`config.mk`:
```
export PLATFORM = ihp-sg13g2
export DESIGN_NAME = noc_output_arbiter
export DESIGN_NICKNAME = d
export VERILOG_FILES = /design/src/rtl/noc_output_arbiter.sv
export SDC_FILE = /design/constraint.sdc
export NUM_CORES = 1
export LEC_CHECK = 0
export ABC_AREA = 1
export BUFFER_PORTS_ARGS = -buffer_cell sg13g2_buf_2
export CELL_PAD_IN_SITES_DETAIL_PLACEMENT = 2
export CELL_PAD_IN_SITES_GLOBAL_PLACEMENT = 2
export CORE_MARGIN = 20
export CORE_UTILIZATION = 27
export DETAILED_ROUTE_END_ITERATION = 8
export PLACE_DENSITY = 0.92
export RECOVER_POWER = 100
export SLEW_MARGIN = 20
export SYNTH_ARGS = -nofsm -noshare
export SYNTH_HDL_FRONTEND = slang
export SYNTH_SLANG_ARGS = --single-unit
```
`constraint.sdc`:
```
create_clock -name clk -period 2.4 [get_ports clk]
set_input_delay 0.12 -clock clk [delete_from_list [all_inputs] [get_ports clk]]
set_output_delay 0.12 -clock clk [all_outputs]
set_load 0.005 [all_outputs]
```
`src/rtl/noc_output_arbiter.sv`:
```
// Round-robin, packet-locked output arbiter for a NoC router port. Pop to out_valid is one cycle.
// Pops stall while the output register is full and out_ready is low; stray BODY/TAIL flits are dropped with err_o.
module noc_output_arbiter #(
  parameter int NUM_IN = 5,
  parameter int WIDTH  = 16
) (
  input  logic                    clk,
  input  logic                    rst_n,
  input  logic [NUM_IN-1:0]       in_valid,
  input  logic [NUM_IN*WIDTH-1:0] in_data,
  output logic [NUM_IN-1:0]       in_shift,
  output logic                    out_valid,
  output logic [WIDTH-1:0]        out_data,
  input  logic                    out_ready,
  output logic                    err_o
);
  localparam int PW = (NUM_IN > 1) ? $clog2(NUM_IN) : 1;
  localparam logic [1:0] T_BODY   = 2'b00;
  localparam logic [1:0] T_HEAD   = 2'b01;
  localparam logic [1:0] T_TAIL   = 2'b10;
  localparam logic [1:0] T_SINGLE = 2'b11;
  localparam logic [PW-1:0] LAST  = PW'(NUM_IN - 1);

  typedef enum logic {IDLE, LOCKED} state_t;

  state_t            state;
  logic [PW-1:0]     rr_ptr;
  logic [PW-1:0]     owner;
  logic [PW-1:0]     cand;
  logic [PW-1:0]     sel;
  logic [PW-1:0]     sel_next;
  logic              cand_vld;
  logic              load_ok;
  logic              take;
  logic [WIDTH-1:0]  flit;
  logic [1:0]        ftype;
  int                idx;

  // Scan from the farthest port back to rr_ptr so the closest valid port wins.
  always_comb begin
    cand_vld = 1'b0;
    cand     = '0;
    idx      = 0;
    for (int k = NUM_IN - 1; k >= 0; k--) begin
      idx = int'(rr_ptr) + k;
      if (idx >= NUM_IN) idx = idx - NUM_IN;
      if (in_valid[idx]) begin
        cand_vld = 1'b1;
        cand     = PW'(idx);
      end
    end
  end

  always_comb begin
    load_ok  = !out_valid || out_ready;
    sel      = (state == LOCKED) ? owner : cand;
    take     = rst_n && load_ok && ((state == LOCKED) ? in_valid[sel] : cand_vld);
    in_shift = '0;
    if (take) in_shift[sel] = 1'b1;
    flit     = in_data[int'(sel)*WIDTH +: WIDTH];
    ftype    = flit[WIDTH-1 -: 2];
    sel_next = (sel == LAST) ? '0 : sel + 1'b1;
  end

  always_ff @(posedge clk or negedge rst_n) begin
    if (!rst_n) begin
      state     <= IDLE;
      rr_ptr    <= '0;
      owner     <= '0;
      out_valid <= 1'b0;
      out_data  <= '0;
      err_o     <= 1'b0;
    end else begin
      err_o <= 1'b0;
      if (out_ready) out_valid <= 1'b0;
      if (take) begin
        if (state == IDLE) begin
          case (ftype)
            T_HEAD: begin
              out_valid <= 1'b1;
              out_data  <= flit;
              owner     <= sel;
              state     <= LOCKED;
            end
            T_SINGLE: begin
              out_valid <= 1'b1;
              out_data  <= flit;
              rr_ptr    <= sel_next;
            end
            default: begin
              err_o  <= 1'b1;
              rr_ptr <= sel_next;
            end
          endcase
        end else begin
          out_valid <= 1'b1;
          out_data  <= flit;
          if (ftype == T_TAIL) begin
            state  <= IDLE;
            rr_ptr <= sel_next;
          end else if (ftype != T_BODY) begin
            err_o <= 1'b1;
          end
        end
      end
    end
  end
endmodule

```
==> run metrics, run 1 <==
crit path DAT=2.99 ns; Placed Cells=494; first-pass GRT wire length=29.3 mm; antenna violations before repair=0; clock tree buffer depth=2; DRC viols=0; DPL Wire Length=13.2 mm; worst reg2reg startpoint=rr_ptr[0]; crit path time final=2.91 ns; Worst-Skew Late Latency=0.22 ns; H-tree Lvls=2; critical path type=register to register; routed len/inst=38.4 um; CP max stage cell=dfrbpq_2; RSZ-0062 raised after global routing=true; Clock Sink Count=25; Fin Clk Skew=0.0215 ns; height of the die=162 um; largest net degree at the start of global routing=9; Die ar.=26100 um2; initial core utilization=28.1%; storage element area=1230 um2; startpoint types=register; Seq cells post-synth=25; Final Hold Fails=0; crit path capture type=register; Net Count, Synth=444; input/output buffers=110; vias in the first global route=3637; vias per std cell=6.44; I/O pin total=111; worst r2r dst=out_data[4]; Diodes inserted=0; drt first pass iters=4; root buffer cell=buf_4; tapcell count=0; DRT antenna net count=0; mean cell area of the mapped netlist=11.2 um2; CTS buffer count=5; HP Class=input port to async pin; reg2reg path depth=26; top achievable clock speed=343 MHz; Final Cycle Share=121%; fin cells=574; Initial DRC Count=249; detailed-route via count=3694; layout cell share with drive strength beyond 1=38.9%; grt total ovfl=0; final setup fails=30; Tightest Pin Transition=0.315 ns; # fillers=1039; CTS clk-pin slew, worst paths=0.07 ns; Cell variety after synth=23; CP Max Fanout=7; die width=162 um; final worst slack=-0.513 ns; area grow syn2layout=56.6%; Worst Path Required=2.47 ns; cts hold-fix bufs=0; Post-Syn Instances=356; RePlAce Congestion=0.557; multi-input logic area=2670 um2; Total Routing Usage GR=10.1%; Synth warnings=1; CP Buf/Inv Count=8; r2r setup slk=-0.51 ns; hold slack=0.143 ns; Setup TNS=-12.91 ns; core area=14200 um2; status=finished, violations left; max-fanout violation count=0; family with the most delay on the worst path=simple AND/OR/NAND/NOR gates; failing checks=setup timing; CP dominant cell by count=nand2_2; mapped cell area=4000 um2; CP peak stage delay=0.21 ns; Final nets=661; Slew Viols, Final=0; Max Cap Viol=0; CTS tree=done; sequential area share after synthesis=30.7%; routed wire length=22.1 mm; Max-slew headroom=87.5%; Rows=31
[per-stage QoR]
step / setup slack (ns) / util [%] / instance area, um2
floorplan: 0.338 / - / 4000
finish: -0.513 / 44.0 / 6260
global route: -0.654 / 44.0 / 6260
global placement: -0.0707 / 36.3 / 5160
detailed placement: -0.182 / 36.3 / 5160
CTS: -0.0418 / 41.2 / 5870
[repair_timing]
| item | 4_1_cts | 5_1_grt |
|---|---|---|
| setup buffers | 53 | 27 |
| cloned | 0 | 0 |
| resized for setup | 48 | 60 |
| setup endpoints to repair | 29 | 30 |
| pin swaps | 27 | 35 |
[cells by family (layout without fill, tap and decap cells)]
group                     after synthesis  after routing  share of synthesized area [%]
and+or+nand+nor                       223            223                           45.5
AOI/OAI and AO/OA                      62             62                           14.9
buffers and inverters                  45            263                           8.58
DFF                                    25             25                           30.7
xor gates and xnor gates                1              1                          0.363
[worst max-delay path by stage]
stage / start / end / cells after the start
floorplan: rr_ptr[2] / out_data[10] / 27
global placement: rr_ptr[2] / rr_ptr[0] / 28
detailed placement: rr_ptr[2] / out_data[9] / 29
CTS: rr_ptr[2] / in_shift[1] / 22
global route: rr_ptr[0] / out_data[1] / 28
finish: rr_ptr[0] / out_data[4] / 26
[sequential cells by signal, summed over array words and instances (netlist names)]
name / count
err_o: 1
out_data: 16
out_valid: 1
owner: 3
rr_ptr: 3
state: 1
[layer usage]
metal,vias up,track usage [%],wire length (um)
Metal5,-,0,6
Metal4,2,0.541,1430
Metal3,178,13.7,8510
Metal2,1884,28.1,12100
Metal1,1630,-,-
[area by class of cell]
class	count	share of cell area [%]
Timing Repair Buffer	224	33.0
Clock buffer	5	1.16
Clock inverter	3	0.261
Multi-Input combinational cell	286	42.7
Sequential cell	25	19.7
Inverter	31	3.28
[cell usage after synthesis]
master    count  area, um2
xnor2_1       1       14.5
inv_4         1       10.9
nor3_2        1       16.3
nand4_1      17        185
a21oi_1      13        118
buf_1         8       58.1
inv_1        27        147
inv_2         3       21.8
dfrbpq_1     25       1220
a22oi_1      16        174
a21oi_2       1       14.5
o21ai_1      32        290
nor2b_1       6       54.4
nor3_1        2       18.1
nand2_1     132        958
buf_4         4       58.1
nand2b_1      7       63.5
nor4_1        2       21.8
nor2_2        6       65.3
nand2_2      10        109
buf_8         2       47.2
nor2_1       21        152
nand3_1      19        172
[worst reg2reg max path: stages (launching register included)]
cell and delay, ns:
dfrbpq_2 0.21, xnor2_1 0.17, buf_2 0.14, buf_1 0.10, nor4_2 0.19, nor3_2 0.11
nand3_1 0.07, nand3_1 0.17, nand2_2 0.08, nand2_2 0.07, nand2_2 0.05, nand2_2 0.10
buf_2 0.12, inv_4 0.04, nand3_1 0.14, nor2_1 0.11, nor2_2 0.06, nand2_2 0.04
nand2_2 0.07, nand2_2 0.05, nand2_2 0.14, buf_2 0.12, inv_2 0.03, nand2_2 0.08
buf_8 0.12, buf_8 0.08, o21ai_1 0.13
[cells in the final DEF, fill, tap and decap left out, types with 2 or more instances in the layout]
cell type,n
a21oi_1,7
a21oi_2,7
a22oi_1,16
buf_1,97
buf_2,113
buf_4,7
buf_8,11
dfrbpq_1,22
dfrbpq_2,3
inv_1,24
inv_2,7
inv_4,2
nand2_1,96
nand2_2,46
nand2b_1,7
nand3_1,19
nand4_1,17
nor2_1,10
nor2_2,17
nor2b_1,2
nor2b_2,4
nor3_2,3
o21ai_1,32
Power of run 1 is not shown: default switching activity piles up to over one toggle a cycle in this logic, so the estimate is an artifact.
==> inputs of run 2 (changes only) <==
Settings changed: GPL_ROUTABILITY_DRIVEN from default to 1, PLACE_DENSITY 0.92 to default, PLACE_DENSITY_LB_ADDON from default to 0.1.
==> run 2 against run 1 <==
The run still ends with setup timing unresolved. Register-to-register slack better by 0.43 ns. Critical path depth is 2 higher. Global-route usage down 2.3 points. Setup slack gained 0.43 ns. Utilization shrank 1.0 points. Routed wire length decreased by 24%. Sequential cell count did not move. Final cell count decreased by 1.7%. Clock skew decreased by 0.016 ns. Fmax grew 18%. Critical endpoint is now rr_ptr[0].
==> run metrics, run 2 (synthesis gave the netlist of run 1 again) <==
layout cell share with drive strength beyond 1=37.1% (was 38.9%); Max-slew headroom=88.6% (was 87.5%); clock tree buffer depth=2 (unchanged); Clock Sink Count=25 (unchanged); die width=162 um (unchanged); Final nets=651 (was 661); max-fanout violation count=0 (unchanged); highest-count cells in the layout ignoring fill and taps=buf_2 (124), nand2_1 (106), buf_1 (77), nand2_2 (36), o21ai_1 (32) (was buf_2 (113), buf_1 (97), nand2_1 (96), nand2_2 (46), o21ai_1 (32)); Reg with most FFs=out_data (unchanged); Diodes inserted=0 (unchanged); RePlAce Congestion=0.559 (was 0.557); routed wire length=16.7 mm (was 22.1 mm); first-pass GRT wire length=23.1 mm (was 29.3 mm); Fin Clk Skew=0.00598 ns (was 0.0215 ns); Tightest Pin Transition=0.285 ns (was 0.315 ns); failing checks=setup timing (unchanged); Setup crit end=rr_ptr[0] (was out_data[4]); height of the die=162 um (unchanged); r2r setup slk=-0.08 ns (was -0.51 ns); vias in the first global route=3313 (was 3637); Final Hold Fails=0 (unchanged); CP Max Fanout=6 (was 7); CP peak stage delay=0.22 ns (was 0.21 ns); Die ar.=26100 um2 (unchanged); commonest non-fill, non-tap cell in the layout=buf_2 (unchanged); routed len/inst=29.6 um (was 38.4 um); drt first pass iters=4 (unchanged); Placed Area=5250 um2 (was 5160 um2); core area=14200 um2 (unchanged); RSZ-0062 raised after global routing=true (unchanged); utilization after layout=43.0% (was 44.0%); Largest register FFs=16 (unchanged); CTS tree=done (unchanged); crit path time final=2.48 ns (was 2.91 ns); H-tree Lvls=2 (unchanged); final setup fails=14 (was 30); Worst Path Required=2.48 ns (was 2.47 ns); worst r2r dst=rr_ptr[0] (was out_data[4]); CP dominant cell by count=nand2_2 (unchanged); Power Total=3.72 mW; Final Cycle Share=103% (was 121%); initial core utilization=28.1% (unchanged); crit path capture type=register (unchanged); Power Dens Cells=608 nW/um2; root buffer cell=buf_4 (unchanged); DRT antenna net count=0 (unchanged); final worst slack=-0.0776 ns (was -0.513 ns); Rows=31 (unchanged); pre-CTS WS=-0.109 ns (was -0.182 ns); Total Routing Usage GR=7.82% (was 10.1%); top achievable clock speed=404 MHz (was 343 MHz); area grow syn2layout=53.0% (was 56.6%); Slew Viols, Final=0 (unchanged); DPL Wire Length=13.0 mm (was 13.2 mm); cts hold-fix bufs=0 (unchanged); HP Start=out_ready; CTS buffer count=5 (unchanged); Worst Setup SP=rr_ptr[0] (unchanged); DRC viols=0 (unchanged); crit path DAT=2.56 ns (was 2.99 ns); hold slack=0.146 ns (was 0.143 ns); # fillers=1062 (was 1039); status=finished, violations left (unchanged); detailed-route via count=3093 (was 3694); CTS clk-pin slew, worst paths=0.05 ns (was 0.07 ns); P_leak=522 nW; largest registers=out_data (16), owner (3), rr_ptr (3) (unchanged); input/output buffers=110 (unchanged); fin cells=564 (was 574); tapcell count=0 (unchanged); largest net degree at the start of global routing=9 (unchanged); maximum VDD drop=9.30 mV; worst reg2reg startpoint=rr_ptr[0] (unchanged); grt total ovfl=0 (unchanged); critical path type=register to register (unchanged); CP max stage cell=dfrbpq_2 (unchanged); reg2reg path depth=28 (was 26); Setup TNS=-0.520 ns (was -12.91 ns); vias per std cell=5.48 (was 6.44); antenna violations before repair=0 (unchanged); Worst-Skew Late Latency=0.20 ns (was 0.22 ns); startpoint types=register (unchanged); HP Class=input port to register (was input port to async pin); Placed Cells=506 (was 494); Initial DRC Count=140 (was 249); Max Cap Viol=0 (unchanged); I/O pin total=111 (unchanged); post-route cell area=6110 um2 (was 6260 um2)
run 2: changes by cell type in the layout (fill, tap and decap cells not counted), sizes merged:
| cell | change |
|---|---|
| buf | -10 |
run 2: worst min-delay path by stage:
stage | end | slack (ns) | cells after the start
after global placement | owner[1] | 0.28 | 2
after floorplan | err_o | 0.22 | 0
final | out_valid | 0.15 | 3
after global routing | out_valid | 0.14 | 3
after detailed placement | owner[1] | 0.28 | 2
after CTS | out_data[13] | 0.14 | 3
run 2: power breakdown:
group          total, mW  internal, mW  switching (mW)
registers          0.904         0.825          0.0795
clock network      0.182        0.0810           0.100
logic               2.63          1.14            1.49
run 2: layout make-up:
class	count	area, um2	area share (%)
inverter	31	183	3.00
timing repair buffer	214	2020	33.0
clock inverter	3	16.3	0.267
multi-input combinational	286	2600	42.5
sequential	25	1230	20.1
clock buffer	5	72.6	1.19
run 2: per-layer routing:
layer | vias up | track usage, % | wire length (um)
Metal5 | - | 0 | 0
Metal1 | 1610 | - | -
Metal2 | 1452 | 19.8 | 9670
Metal4 | 0 | 0 | 136
Metal3 | 31 | 12.4 | 6910
run 2: worst max-delay path: cells and delay by family (launching register included):
family          cells  cell delay, ns
flops               1            0.22
buf+inv             5            0.43
compound gates      3            0.27
simple gates       20            1.43
run 2: repair_timing:
action / 4_1_cts / 5_1_grt
setup buffers: 21 / 29
endpoints found under the hold margin: 0 / 0
endpoints found under the setup margin: 30 / 30
resized for setup: 23 / 52
pin swaps: 8 / 33
(Power assumes the default switching activity.)
==> inputs of run 3 (changes only) <==
Settings changed: REMOVE_ABC_BUFFERS from default to 1.
Clock period 2.4 ns to 2.7 ns, I/O delays scaled along.
==> run 3 against run 2 <==
The flow now finishes without violations. Sequential cell count is the same. Die area is the same. Global-route usage shrank 0.27 points. Count of clock-buffer cells in the layout is the same. Worst hold slack gained 0.011 ns. Sequential share of layout area grew 2.4 points. Non-clock buffer count shrank 43. Critical path depth shrank 2. Routed wire length shrank 5.8%. Register-to-register slack gained 0.24 ns. Power shrank 24%. Critical path type is now register to primary output. Largest power group unchanged.
==> run metrics, run 3 (synthesis gave the netlist of run 1 again) <==
status=completed (was finished, violations left); fin cells=521 (was 564); CP Buf/Inv Count=6 (was 5); input/output buffers=110 (unchanged); routed len/inst=30.2 um (was 29.6 um); HP Class=input port to register (unchanged); Die ar.=26100 um2 (unchanged); drt first pass iters=4 (unchanged); core area=14200 um2 (unchanged); commonest non-fill, non-tap cell in the layout=nand2_1 (was buf_2); Worst Setup SP=rr_ptr[0] (unchanged); Max-slew headroom=89.3% (was 88.6%); crit path DAT=2.43 ns (was 2.56 ns); tapcell count=0 (unchanged); crit path capture type=primary output (was register); clock tree buffer depth=2 (unchanged); Total Routing Usage GR=7.55% (was 7.82%); first-pass GRT wire length=22.1 mm (was 23.1 mm); DRC viols=0 (unchanged); Initial DRC Count=100 (was 140); highest-count cells in the layout ignoring fill and taps=nand2_1 (124), buf_2 (108), buf_1 (62), o21ai_1 (32), inv_1 (29) (was buf_2 (124), nand2_1 (106), buf_1 (77), nand2_2 (36), o21ai_1 (32)); antenna violations before repair=0 (unchanged); H-tree Lvls=2 (unchanged); Reg with most FFs=out_data (unchanged); grt total ovfl=0 (unchanged); worst reg2reg startpoint=rr_ptr[0] (unchanged); vias in the first global route=3075 (was 3313); DPL Wire Length=12.7 mm (was 13.0 mm); top achievable clock speed=390 MHz; Worst Path Required=2.57 ns (was 2.48 ns); RePlAce Congestion=0.554 (was 0.559); layout cell share with drive strength beyond 1=30.3% (was 37.1%); vias per std cell=5.49 (was 5.48); # fillers=1085 (was 1062); wl on Metal2=8.88 mm (was 9.67 mm); Metal3 wire len=6.65 mm (was 6.91 mm); root buffer cell=buf_4 (unchanged); maximum VDD drop=16.1 mV (was 9.30 mV); crit path time final=2.56 ns; hold slack=0.157 ns (was 0.146 ns); initial core utilization=28.1% (unchanged); CP max stage cell=dfrbpq_2 (unchanged); Power Dens Cells=520 nW/um2 (was 608 nW/um2); largest net degree at the start of global routing=9 (unchanged); Rows=31 (unchanged); largest registers=out_data (16), owner (3), rr_ptr (3) (unchanged); CP peak stage delay=0.24 ns (was 0.22 ns); CTS buffer count=5 (unchanged); Clock Sink Count=25 (unchanged); CTS tree=done (unchanged); Final Hold Fails=0 (unchanged); HP Start=in_data[67] (was out_ready); startpoint types=register (unchanged); CP Max Fanout=7 (was 6); Largest register FFs=16 (unchanged); Max Cap Viol=0 (unchanged); detailed-route via count=2860 (was 3093); Metal4 wire length=201 um (was 136 um); Fin Clk Skew=0.0133 ns (was 0.00598 ns); routed wire length=15.7 mm (was 16.7 mm); Final nets=608 (was 651); final setup fails=0 (was 14); Placed Cells=481 (was 506); P_leak=553 nW (was 522 nW); Final Cycle Share=94.9%; Diodes inserted=0 (unchanged); height of the die=162 um (unchanged); family with the most delay on the worst path=simple AND/OR/NAND/NOR gates (unchanged); Power Total=2.84 mW (was 3.72 mW); Tightest Pin Transition=0.269 ns (was 0.285 ns); Top Metal Used=Metal4 (unchanged); die width=162 um (unchanged); CP dominant cell by count=nand2_1 (was nand2_2); Slew Viols, Final=0 (unchanged); area grow syn2layout=36.8% (was 53.0%); CTS clk-pin slew, worst paths=0.06 ns (was 0.05 ns); max-fanout violation count=0 (unchanged); I/O pin total=111 (unchanged); DRT antenna net count=0 (unchanged); Worst-Skew Late Latency=0.20 ns (about the same); critical path type=register to primary output (was register to register)
-- run 3: changes by cell type in the layout (fill, tap and decap cells not counted), moves of 2 or more --
cell	delta
buf_4	-2
buf_16	-2
nor2_2	-4
buf_1	-15
nand2_1	+18
nor2_1	+4
buf_2	-16
buf_8	-8
nand2_2	-18
-- run 3: where the power goes --
part	total (mW)	switching (mW)	internal [mW]
clock network	0.168	0.0950	0.0723
registers	0.804	0.0716	0.733
logic	1.87	1.17	0.694
total	2.84	1.34	1.50
-- run 3: layout make-up --
class | instances | area (um2) | area share [%]
clock buffer | 5 | 72.6 | 1.33
clock inverter | 3 | 16.3 | 0.299
inverter | 31 | 181 | 3.32
multi-input combinational | 286 | 2510 | 45.9
sequential | 25 | 1230 | 22.5
timing repair buffer | 171 | 1450 | 26.6
-- run 3: tightest hold or removal path, cell delays in order --
cell	delay (ns)
buf_2	0.06
a22oi_1	0.08
o21ai_1	0.06
-- run 3: per-stage QoR --
stage               worst slack [ns]  cell area, um2  util [%]  setup TNS [ns]
finish                         0.137            5460      38.4               0
global route                 -0.0609            5460      38.4          -0.910
CTS                           0.0194            5200      36.5               0
detailed placement           -0.0332            5060      35.5         -0.0618
global placement              0.0715            5060      35.5               0
floorplan                     0.0932            3830         -               0
-- run 3: metal layers --
metal / vias to the layer above / GRT usage (%)
Metal3: 25 / 12.4
Metal2: 1317 / 18.4
Metal4: 0 / 0
Metal1: 1518 / -
Metal5: - / 0
-- run 3: what timing repair did --
item,in CTS,in global routing
pin swaps,3,9
setup buffers,5,27
endpoints found under the setup margin,9,29
resized for setup,4,31
hold buffers,0,0
-- run 3: path summary, 6_finish.rpt --
| path | cells after the start | slack (ns) | end |
|---|---|---|---|
| hold reg to reg | 2 | 0.29 | out_data[15] |
| hold / removal | 3 | 0.16 | out_data[3] |
| max in group asynchronous | 4 | 1.82 | out_data[0] |
| setup reg to reg | 28 | 0.16 | rr_ptr[0] |
| min in group asynchronous | 2 | 0.46 | rr_ptr[0] |
| setup / recovery | 26 | 0.14 | in_shift[4] |
